## src/rtl/audio_i2s_tx.sv

```systemverilog
// I2S transmitter: takes 16-bit stereo pairs over valid/ready and shifts them out MSB-first.
// BCLK and LRCLK come from an integer divider. An empty holding register at a frame boundary repeats the last frame.
module audio_i2s_tx #(
    parameter int BCLK_DIV    = 4,
    parameter int SAMPLE_BITS = 16
) (
    input  logic                   I_clock,
    input  logic                   I_reset,
    input  logic [SAMPLE_BITS-1:0] I_left,
    input  logic [SAMPLE_BITS-1:0] I_right,
    input  logic                   I_valid,
    output logic                   O_ready,
    output logic                   O_bclk,
    output logic                   O_lrclk,
    output logic                   O_sdata,
    output logic                   O_underrun
);
    localparam int W  = SAMPLE_BITS;
    localparam int KW = $clog2(2 * W);
    localparam int CW = (BCLK_DIV > 1) ? $clog2(BCLK_DIV) : 1;

    localparam logic [CW-1:0] CNT_LAST = CW'(BCLK_DIV - 1);
    localparam logic [KW-1:0] K_LAST   = KW'(2 * W - 1);
    localparam logic [KW-1:0] K_W      = KW'(W);
    localparam logic [KW-1:0] K_LR_LO  = KW'(W - 1);
    localparam logic [KW-1:0] K_LR_HI  = KW'(2 * W - 2);

    logic [CW-1:0] cnt_q, cnt_d;
    logic          bclk_q, bclk_d;
    logic [KW-1:0] k_q, k_d;
    logic [W-1:0]  frame_l_q, frame_l_d, frame_r_q, frame_r_d;
    logic [W-1:0]  hold_l_q, hold_l_d, hold_r_q, hold_r_d;
    logic          hold_full_q, hold_full_d;
    logic          ready_q, ready_d;
    logic          lrclk_q, lrclk_d;
    logic          sdata_q, sdata_d;
    logic          underrun_q, underrun_d;
    logic          fall_s, accept_s;

    // Select bit i of v with a loop so the index width never has to match the vector width.
    function automatic logic pick_bit(input logic [W-1:0] v, input logic [KW-1:0] i);
        logic r;
        r = 1'b0;
        for (int b = 0; b < W; b++) begin
            if (KW'(b) == i) begin
                r = v[b];
            end else begin
                r = r;
            end
        end
        return r;
    endfunction

    // Divider, slot counter, handshake and frame load.
    always_comb begin
        cnt_d       = cnt_q;
        bclk_d      = bclk_q;
        k_d         = k_q;
        frame_l_d   = frame_l_q;
        frame_r_d   = frame_r_q;
        hold_l_d    = hold_l_q;
        hold_r_d    = hold_r_q;
        hold_full_d = hold_full_q;
        lrclk_d     = lrclk_q;
        sdata_d     = sdata_q;
        underrun_d  = 1'b0;

        fall_s   = (cnt_q == CNT_LAST) && bclk_q;
        accept_s = I_valid && ready_q;

        if (cnt_q == CNT_LAST) begin
            cnt_d  = {CW{1'b0}};
            bclk_d = ~bclk_q;
        end else begin
            cnt_d  = cnt_q + CW'(1);
        end

        if (accept_s) begin
            hold_l_d    = I_left;
            hold_r_d    = I_right;
            hold_full_d = 1'b1;
        end else begin
            hold_l_d    = hold_l_q;
        end

        if (fall_s) begin
            if (k_q == K_LAST) begin
                k_d = {KW{1'b0}};
                // The load only ever sees the holding register as it was before this edge: no bypass.
                if (hold_full_q) begin
                    frame_l_d   = hold_l_q;
                    frame_r_d   = hold_r_q;
                    hold_full_d = 1'b0;
                end else begin
                    underrun_d  = 1'b1;
                end
            end else begin
                k_d = k_q + KW'(1);
            end
            lrclk_d = (k_d >= K_LR_LO) && (k_d <= K_LR_HI);
            if (k_d < K_W) begin
                sdata_d = pick_bit(frame_l_d, K_LR_LO - k_d);
            end else begin
                sdata_d = pick_bit(frame_r_d, K_LAST - k_d);
            end
        end else begin
            k_d = k_q;
        end

        ready_d = ~hold_full_d;
    end

    // State registers.
    always_ff @(posedge I_clock or negedge I_reset) begin
        if (!I_reset) begin
            cnt_q       <= {CW{1'b0}};
            bclk_q      <= 1'b0;
            k_q         <= K_LAST;
            frame_l_q   <= {W{1'b0}};
            frame_r_q   <= {W{1'b0}};
            hold_l_q    <= {W{1'b0}};
            hold_r_q    <= {W{1'b0}};
            hold_full_q <= 1'b0;
            ready_q     <= 1'b1;
            lrclk_q     <= 1'b0;
            sdata_q     <= 1'b0;
            underrun_q  <= 1'b0;
        end else begin
            cnt_q       <= cnt_d;
            bclk_q      <= bclk_d;
            k_q         <= k_d;
            frame_l_q   <= frame_l_d;
            frame_r_q   <= frame_r_d;
            hold_l_q    <= hold_l_d;
            hold_r_q    <= hold_r_d;
            hold_full_q <= hold_full_d;
            ready_q     <= ready_d;
            lrclk_q     <= lrclk_d;
            sdata_q     <= sdata_d;
            underrun_q  <= underrun_d;
        end
    end

    assign O_ready    = ready_q;
    assign O_bclk     = bclk_q;
    assign O_lrclk    = lrclk_q;
    assign O_sdata    = sdata_q;
    assign O_underrun = underrun_q;

endmodule

```

## config.mk

```make
export PLATFORM = asap7
export DESIGN_NAME = audio_i2s_tx
export DESIGN_NICKNAME = d
export VERILOG_FILES = /design/src/rtl/audio_i2s_tx.sv
export SDC_FILE = /design/constraint.sdc
export NUM_CORES = 1
export LEC_CHECK = 0
export BUFFER_PORTS_ARGS = -buffer_cell BUFx2_ASAP7_75t_R
export CORE_MARGIN = 1
export CORE_UTILIZATION = 40
export CORNER = WC
export CTS_CLUSTER_SIZE = 10
export DETAILED_ROUTE_END_ITERATION = 12
export PLACE_DENSITY = 0.61
export SYNTH_ARGS = -nofsm -noshare
export SYNTH_HDL_FRONTEND = slang
export SYNTH_SLANG_ARGS = --single-unit
```

## constraint.sdc

```tcl
# times in ps, capacitances in fF
create_clock -name I_clock -period 630 [get_ports I_clock]
set_input_delay 126 -clock I_clock [delete_from_list [all_inputs] [get_ports I_clock]]
set_output_delay 126 -clock I_clock [all_outputs]
set_load 10 [all_outputs]
```

==> results.toml, run 1 <==
[status]
outcome = "completed"

[clock_tree]
clock_latency_ps = 93
clkTransAtPathRegs_ps = 35
cts.repair_timing.setup_buffer_count = 0
tritoncts.num_buffers = 9
ctsLongestPathBuffers = 2
library_cell_used_as_clock_root_buffer = "BUFx4"
cts.htree.levels = 3
hold_buffers = 0
tritoncts_clock_tree = "built"
cts_resized = 0
clock-sinks = 77

[setup_path]
critPathLaunch = "k_q[0]$_DFFE_PN1P_"
cp_common_cell = "BUFx2"
required_time_at_the_endpoint_of_the_critical_path_ps = 692
critPathMaxStageDelay_ps = 138
crit-reg2reg-launch = "k_q[0]$_DFFE_PN1P_"
critPathSlowestCell = "DFFASRHQNx1"
r2r_slack_ps = 87
worstPathArrival_ps = 604
crit_path_cell_trace = "OR4x1 -> BUFx2 -> OR3x1 -> BUFx2 -> AND2x2 -> AOI21x1"
critical_path.startpoint_type = "register"
worst_r2r_endpoint = "frame_l_q[4]$_DFFE_PN0P_"
worst_r2r_path_depth = 6
critical_path.max_fanout = 34
timing.setup.critical_path_class = "reg2reg"
cp-end-kind = "register"

[synth]
syn_avg_cell_area_um2 = 0.153
cell_count_after_synthesis = 363
asyncSetResetFlopFracSynth = 1.00
yosys.cell_types.count = 29
synth_area_um2 = 55.5
dominantRegCellSynth = "DFFASRHQNx1"
ys_ff_latch = 77
synth_warnings = 1
yosysSeqAreaShare = 0.526

[power]
cellPowerDensity_mw_per_mm2 = 3480
static-leakage-power_uw = 0.656
max-vdd-ir-drop_mv = 1.53
post-layout-total-power_uw = 226

[min_path]
worst_hold_startpoint = "I_right[8]"
min_path_type = "in2reg"
min_delay_path_depth = 2
whs_endpoint = "hold_r_q[8]$_DFFE_PN0P_"

[sta]
layout_min_cycle_time_ps = 543
setup_tns_ps = 0
max_clock_skew_ps = 6.26
setup_repair_after_global_routing_missed_its_margin = "no"
max_slew_margin = 0.344
max_clock_freq_mhz = 1840
post-route-period-util = 0.861
worst_pin_slew_ps = 210
setup-violations-final = 0
finalHoldViolCount = 0
timing.hold.ws_ps = 58.0
timing_max_transition_violations_final = 0

[placed_design]
place.detailed.instances = 551
dp_hpwl_um = 706
placedInstanceArea_um2 = 63.3
port-buffer-count = 39
globalplace.congestion = 0.594

[floorplanning]
core_region_area_um2 = 136
die_h_um = 13.8
die-area_um2 = 190
floorplan.initialDensity = 0.408
die-width_um = 13.8
design.portCount = 40
rows = 43

[global_routing]
grtUsageTotal = 0.0685
grt_pass1_wl_mm = 1.69
grt_pass1_vias = 3496
globalRoute.totalOverflow = 0
grt_start_max_net_pins = 43

[finish]
count_of_inserted_antenna_diode_cells = 0
fill_cells = 742
fin_nets = 511
post_route_cells_drive_above_1_share = 0.263
finish.instance_area_um2 = 64.9
final_cell_count_no_fill = 566
syn_to_final_growth_pct = 16.9

[drt]
wl_m4_um = 76
drt_drc_violations_left = 0
totalWireLength_mm = 1.00
antenna_left = 0
dr_total_vias = 3638
drt_first_iter_violations = 126
routed_length_on_m2_um = 410
dr_wl_m3_um = 476
number_of_optimization_iterations_in_the_first_detailed_route_pass = 3
via_per_inst = 6.43
route.detailed.wl_per_inst_um = 1.77

[flow_run]
cap_viol_max_count = 0
layer usage:
layer  part of all wire  track usage
M2                 0.41        0.165
M3                 0.47        0.125
M4                0.076       0.0205
M5                0.039       0.0290
M6                    0            0
M7                    0            0
placed cells by master, fill, tap and decap left out:
cell type,synthesis,routed
AND2x2,25,25
AND3x1,11,11
AND4x1,6,6
AND5x1,6,6
AO211x2,1,1
AO21x1,35,35
AO221x1,2,2
AO32x1,2,2
AOI21x1,21,21
AOI221x1,1,1
BUFx10,0,1
BUFx2,20,47
BUFx3,3,1
BUFx4,0,9
BUFx5,0,2
BUFx6f,1,1
BUFx8,0,1
DFFASRHQNx1,77,77
INVx1,27,27
INVx2,1,1
INVx3,0,2
INVx4,0,1
NAND2x1,26,26
NOR2x1,33,33
OA211x2,8,8
OA21x2,17,17
OA31x2,1,1
OAI21x1,8,8
OR2x2,2,2
OR3x1,13,13
OR4x1,4,4
OR5x1,5,5
TIEHIx1,1,77
XNOR2x2,5,5
XOR2x2,1,1
Yosys cell counts (all sizes together), types with 4 or more instances:
library cell,n,area share
AND2,25,0.039
AND3,11,0.017
AND4,6,0.011
AND5,6,0.013
AO21,35,0.055
AOI21,21,0.044
BUF,24,0.034
DFFASRHQN,77,0.53
INV,28,0.022
NAND2,26,0.041
NOR2,33,0.052
OA21,17,0.031
OA211,8,0.017
OAI21,8,0.017
OR3,13,0.020
OR4,4,0.0074
OR5,5,0.011
XNOR2,5,0.014
power breakdown:
group / internal (µW) / switching, µW / total (µW)
combinational: 19.8 / 18.7 / 39.0
clock: 32.3 / 37.3 / 69.6
sequential: 103 / 14.1 / 117
metrics by stage:
step / util / setup slack [ps]
after CTS: 0.477 / 95.8
after global placement: 0.465 / 110
final: 0.477 / 87.4
after detailed placement: 0.465 / 100
after global routing: 0.477 / 71.8
after floorplan: - / 177
logic make-up after synthesis:
logic type	share of synthesized area
AOI/OAI and AO/OA	0.185
xor gates and xnor gates	0.0173
buffers and inverters	0.0559
DFF	0.526
other	0.000788
and+or+nand+nor	0.215
final cells by class:
class	instances	area [µm²]	area share
clock buffers	12	1.37	0.0211
clock inverters	3	0.233	0.00359
inverters	28	1.24	0.0191
multi-input cells	233	23.2	0.357
flip-flops and latches	77	29.2	0.450
well taps	86	2.51	0.0386
tie cells	77	3.37	0.0519
repair buffers	50	3.82	0.0588
how the worst max path moves through the flow:
stage                                     to  slack, ps  cells after the start
floorplan           frame_l_q[7]$_DFFE_PN0P_        177                      6
global placement    frame_r_q[9]$_DFFE_PN0P_        110                      6
detailed placement  frame_r_q[8]$_DFFE_PN0P_        100                      6
CTS                 frame_r_q[2]$_DFFE_PN0P_         96                      6
global route        frame_r_q[2]$_DFFE_PN0P_         72                      6
finish              frame_l_q[4]$_DFFE_PN0P_         87                      6
registers in the layout, summed over array words and instances, names as in the netlist:
register,cells
hold_l_q,16
hold_r_q,16
O_ready,1
cnt_q,2
hold_full_q,1
k_q,5
O_underrun,1
frame_l_q,16
O_bclk,1
O_sdata,1
frame_r_q,16
O_lrclk,1
worst max-delay path, delay by kind of cell (launching register included):
kind	cells	cell delay (ps)
AOI/OAI and AO/OA	1	19
and+or+nand+nor	3	194
DFF	1	138
buffers and inverters	2	143
No activity file was read; power rests on OpenSTA's default activity.
==> run 2: changes to the inputs <==
PLACE_DENSITY = 0.64   (was 0.61)
clock period = 495 ps   (was 630 ps; I/O delays follow)
==> results.toml, run 2 (synthesis results as in run 1) <==
[flow_run]
cap_viol_max_count = 0

[power]
power_share_of_the_sequential_group = 0.512
cellPowerDensity_mw_per_mm2 = 4440
post-layout-total-power_uw = 291
switchingPower_uw = 89.8
max-vdd-ir-drop_mv = 2.08
power.switching_fraction = 0.308
combPwrFrac = 0.173
static-leakage-power_uw = 0.678
cellInternalPower_uw = 201
clkPwrFrac = 0.316

[drt]
route.detailed.wl_per_inst_um = 1.74
number_of_optimization_iterations_in_the_first_detailed_route_pass = 2
via_per_inst = 6.35
dr_total_vias = 3626
drt_first_iter_violations = 109
totalWireLength_um = 994
antenna_left = 0
drt_drc_violations_left = 0

[setup_path]
worst_setup_path_endpoint = "O_sdata$_DFFE_PN0P_"
required_time_at_the_endpoint_of_the_critical_path_ps = 558
worst_r2r_endpoint = "O_sdata$_DFFE_PN0P_"
timing.setup.critical_path_class = "reg2reg"
crit-reg2reg-launch = "k_q[2]$_DFFE_PN1P_"
cp-end-kind = "register"
critPathLaunch = "k_q[2]$_DFFE_PN1P_"
r2r_slack_ps = 18
critical_path.startpoint_type = "register"
worst_r2r_path_depth = 7
critical_path.max_fanout = 8
worstPathArrival_ps = 540

[min_path]
min_path_type = "in2reg"
worst_hold_startpoint = "I_right[6]"

[placed_design]
globalplace.congestion = 0.597
dp_hpwl_um = 727
port-buffer-count = 39
detailedPlace.worstSlack_ps = 18.8

[floorplanning]
core_region_area_um2 = 136
design.portCount = 40
die-width_um = 13.8
rows = 43
floorplan.initialDensity = 0.408
die_h_um = 13.8
die-area_um2 = 190

[global_routing]
globalRoute.totalOverflow = 0
grt_pass1_vias = 3358
grt_start_max_net_pins = 47
grt_pass1_wl_mm = 1.65
grtUsageTotal = 0.0673

[sta]
timing_max_transition_violations_final = 0
layout_min_cycle_time_ps = 477
finalHoldViolCount = 0
timing.hold.ws_ps = 30.3
setup_tns_ps = 0
worst_pin_slew_ps = 240
layout_setup_ws_ps = 18.0
max_slew_margin = 0.250
setup_repair_after_global_routing_missed_its_margin = "no"
max_clock_freq_mhz = 2100
post-route-period-util = 0.964
setup-violations-final = 0
max_clock_skew_ps = 6.94

[clock_tree]
tritoncts.num_buffers = 9
cts.htree.levels = 3
ctsLongestPathBuffers = 2
tritoncts_clock_tree = "built"
library_cell_used_as_clock_root_buffer = "BUFx4"
clock_latency_ps = 94
clkTransAtPathRegs_ps = 36
cts.repair_timing.setup_buffer_count = 0
clock-sinks = 77

[finish]
layout.cells.most_common_list = "DFFASRHQNx1 (77), TIEHIx1 (77), BUFx2 (49)"
fin_nets = 515
count_of_inserted_antenna_diode_cells = 0
syn_to_final_growth_pct = 18.1
fin_util = 0.482
post_route_cells_drive_above_1_share = 0.272
fill_cells = 719

[status]
outcome = "completed"
[run 2: worst min-delay path by stage]
stage | endpoint | slack, ps | depth (start not counted)
6_report | hold_r_q[6]$_DFFE_PN0P_ | 30 | 2
5_1_grt | hold_r_q[6]$_DFFE_PN0P_ | 20 | 2
4_1_cts | hold_r_q[6]$_DFFE_PN0P_ | 26 | 2
3_5_place_dp | frame_r_q[7]$_DFFE_PN0P_ | 86 | 1
3_3_place_gp | cnt_q[0]$_DFF_PN0_ | 86 | 0
2_1_floorplan | O_ready$_DFF_PN1_ | 56 | 0
[run 2: per-layer routing]
| layer | GRT usage | wire, µm | vias to the layer above |
|---|---|---|---|
| M1 | - | - | 1389 |
| M2 | 0.158 | 406 | 2020 |
| M3 | 0.123 | 473 | 186 |
| M4 | 0.0265 | 82 | 31 |
| M5 | 0.0253 | 31 | 0 |
| M6 | 0 | 0 | 0 |
| M7 | 0 | 0 | - |
[run 2: worst max-delay path: stages, from the launching register on]
cell	delay, ps
DFFASRHQNx1	97
OR4x1	89
BUFx2	63
XNOR2x2	52
OR3x1	48
AOI21x1	20
OR5x1	34
OA31x2	43
[run 2: area by class of cell]
type                            count  area, µm²  share of cell area
Tap cell                           86       2.51              0.0382
Tie cell                           77       3.37              0.0514
Sequential cell                    77       29.2               0.445
Multi-Input combinational cell    233       23.2               0.353
Clock buffer                       14       1.52              0.0231
Inverter                           28       1.25              0.0191
Timing Repair Buffer               54       4.37              0.0667
Clock inverter                      2      0.190             0.00289
[run 2: power by group through the flow]
| stage | registers [µW] | logic [µW] | clock network (µW) |
|---|---|---|---|
| 2_1_floorplan | 150 | 39.5 | 0 |
| 3_3_place_gp | 152 | 49.8 | 0 |
| 3_5_place_dp | 152 | 50.3 | 0 |
| 4_1_cts | 149 | 50.6 | 93.8 |
| 5_1_grt | 151 | 53.8 | 99.3 |
| 6_report | 149 | 50.3 | 92.0 |
[run 2: metrics by stage]
| stage | std cells | cell area, µm² |
|---|---|---|
| detailed placement | 555 | 63.9 |
| finish | 571 | 65.6 |
| CTS | 571 | 65.6 |
| global route | 571 | 65.6 |
| floorplan | 439 | 58.8 |
| global placement | 555 | 63.9 |
[run 2: timing repair]
item,CTS,global route
hold buffers,0,0
resized for setup,0,1
endpoints found under the hold margin,0,0
endpoints found under the setup margin,0,1
==> run 3: changes to the inputs <==
PLACE_DENSITY = unset   (was 0.64)
==> results.toml, run 3 (synthesis results as in run 1) <==
[status]
outcome = "completed"

[clock_tree]
clock_latency_ps = 94
library_cell_used_as_clock_root_buffer = "BUFx4"
cts_resized = 0
hold_buffers = 0
clkTransAtPathRegs_ps = 37
clock-sinks = 77
cts.htree.levels = 3
tritoncts.num_buffers = 9
cts.repair_timing.setup_buffer_count = 0
tritoncts_clock_tree = "built"
ctsLongestPathBuffers = 2

[drt]
dr_total_vias = 3621
totalWireLength_mm = 1.01
route.detailed.wl_per_inst_um = 1.76
drt_first_iter_violations = 119
antenna_left = 0
via_per_inst = 6.29
drt_drc_violations_left = 0
number_of_optimization_iterations_in_the_first_detailed_route_pass = 3

[sta]
post-route-period-util = 0.952
finalHoldViolCount = 0
layout_min_cycle_time_ps = 471
max_slew_margin = 0.307
setup_tns_ps = 0
max_clock_skew_ps = 6.85
timing_max_transition_violations_final = 0
worst_pin_slew_ps = 222
setup_repair_after_global_routing_missed_its_margin = "no"
max_clock_freq_mhz = 2120
setup-violations-final = 0

[floorplanning]
die_h_um = 13.8
design.portCount = 40
floorplan.initialDensity = 0.408
die-width_um = 13.8
core_region_area_um2 = 136
die-area_um2 = 190
rows = 43

[placed_design]
globalplace.congestion = 0.588
dp_hpwl_um = 736
port-buffer-count = 39
placedInstanceArea_um2 = 64.2

[power]
power_share_of_the_sequential_group = 0.511
max-vdd-ir-drop_mv = 2.16
combPwrFrac = 0.171
static-leakage-power_uw = 0.684
clkPwrFrac = 0.317
cellPowerDensity_mw_per_mm2 = 4430
cellInternalPower_uw = 199
power.switching_fraction = 0.315
switchingPower_uw = 92.1

[finish]
multi_input_comb_area_um2 = 23.2
fin_nets = 520
syn_to_final_growth_pct = 18.7
count_of_inserted_antenna_diode_cells = 0
fill_cells = 710
sequential_standard_cell_area_um2 = 29.2
post_route_cells_drive_above_1_share = 0.280
finish.instance_area_um2 = 65.9
layout.cells.most_common_list = "DFFASRHQNx1 (77), TIEHIx1 (77), BUFx2 (51)"

[setup_path]
timing.setup.critical_path_class = "reg2reg"
critPathMaxStageDelay_ps = 97
cp-end-kind = "register"
critical_path.max_fanout = 19
crit_buf_inv = 1
cpLargestDelayFamily = "simple AND/OR/NAND/NOR gates"
worst_r2r_path_depth = 7
worstPathArrival_ps = 558
crit_path_cell_trace = "BUFx2 -> AND2x2 -> AND3x1 -> OA211x2 -> OA21x2 -> OR5x1 -> OA31x2"
critPathSlowestCell = "DFFASRHQNx1"
path_depth = 7
required_time_at_the_endpoint_of_the_critical_path_ps = 581
critical_path.startpoint_type = "register"

[flow_run]
cap_viol_max_count = 0

[min_path]
min_path_type = "in2reg"
min_delay_path_depth = 2

[global_routing]
grt_start_max_net_pins = 47
grtUsageTotal = 0.0685
grt_pass1_vias = 3357
grt_pass1_wl_mm = 1.67
globalRoute.totalOverflow = 0
run 3: per-stage QoR:
stage,std cells,total power [µW],hold WS [ps],utilization,setup WS [ps]
after global placement,560,202,86.1,0.472,26.4
after CTS,576,295,25.9,0.485,16.0
after detailed placement,560,202,86.6,0.472,21.4
after global routing,576,304,20.3,0.485,13.4
after floorplan,439,189,56.2,-,42.2
final,576,292,29.6,0.485,23.9
run 3: final cells by class:
cell class,count,area share
flip-flops and latches,77,0.443
multi-input cells,233,0.352
repair buffers,59,0.0712
tie cells,77,0.0511
well taps,86,0.0380
clock buffers,12,0.0208
inverters,28,0.0190
clock inverters,4,0.00553
run 3: final timing paths:
path | endpoint | slack, ps | startpoint
min in group asynchronous | O_bclk$_DFFE_PN0P_ | 41 | I_reset
worst min register to register | frame_r_q[7]$_DFFE_PN0P_ | 81 | hold_r_q[7]$_DFFE_PN0P_
worst min-delay path | hold_r_q[13]$_DFFE_PN0P_ | 30 | I_right[13]
worst max register to register | O_sdata$_DFFE_PN0P_ | 24 | k_q[1]$_DFFE_PN1P_
worst max-delay path | O_sdata$_DFFE_PN0P_ | 24 | k_q[1]$_DFFE_PN1P_
max in group asynchronous | hold_r_q[2]$_DFFE_PN0P_ | 318 | I_reset
run 3: layer usage:
metal,routed length [µm],up-vias,GRT usage
M1,-,1399,-
M2,418,2005,0.164
M3,475,186,0.124
M4,83,31,0.0226
M5,34,0,0.0272
M6,0,0,0
M7,0,-,0
run 3: power groups by stage:
stage                     logic (µW)  clock network (µW)  registers [µW]
final                           50.1                92.7             149
after global routing            53.3                 100             151
after CTS                       50.3                95.3             150
after detailed placement        50.0                   0             152
after global placement          49.5                   0             153
after floorplan                 39.5                   0             150
run 3: worst register-to-register path, stage by stage (launching register included):
cell and delay [ps]:
DFFASRHQNx1 97, BUFx2 73, AND2x2 56, AND3x1 31, OA211x2 54, OA21x2 38
OR5x1 77, OA31x2 40
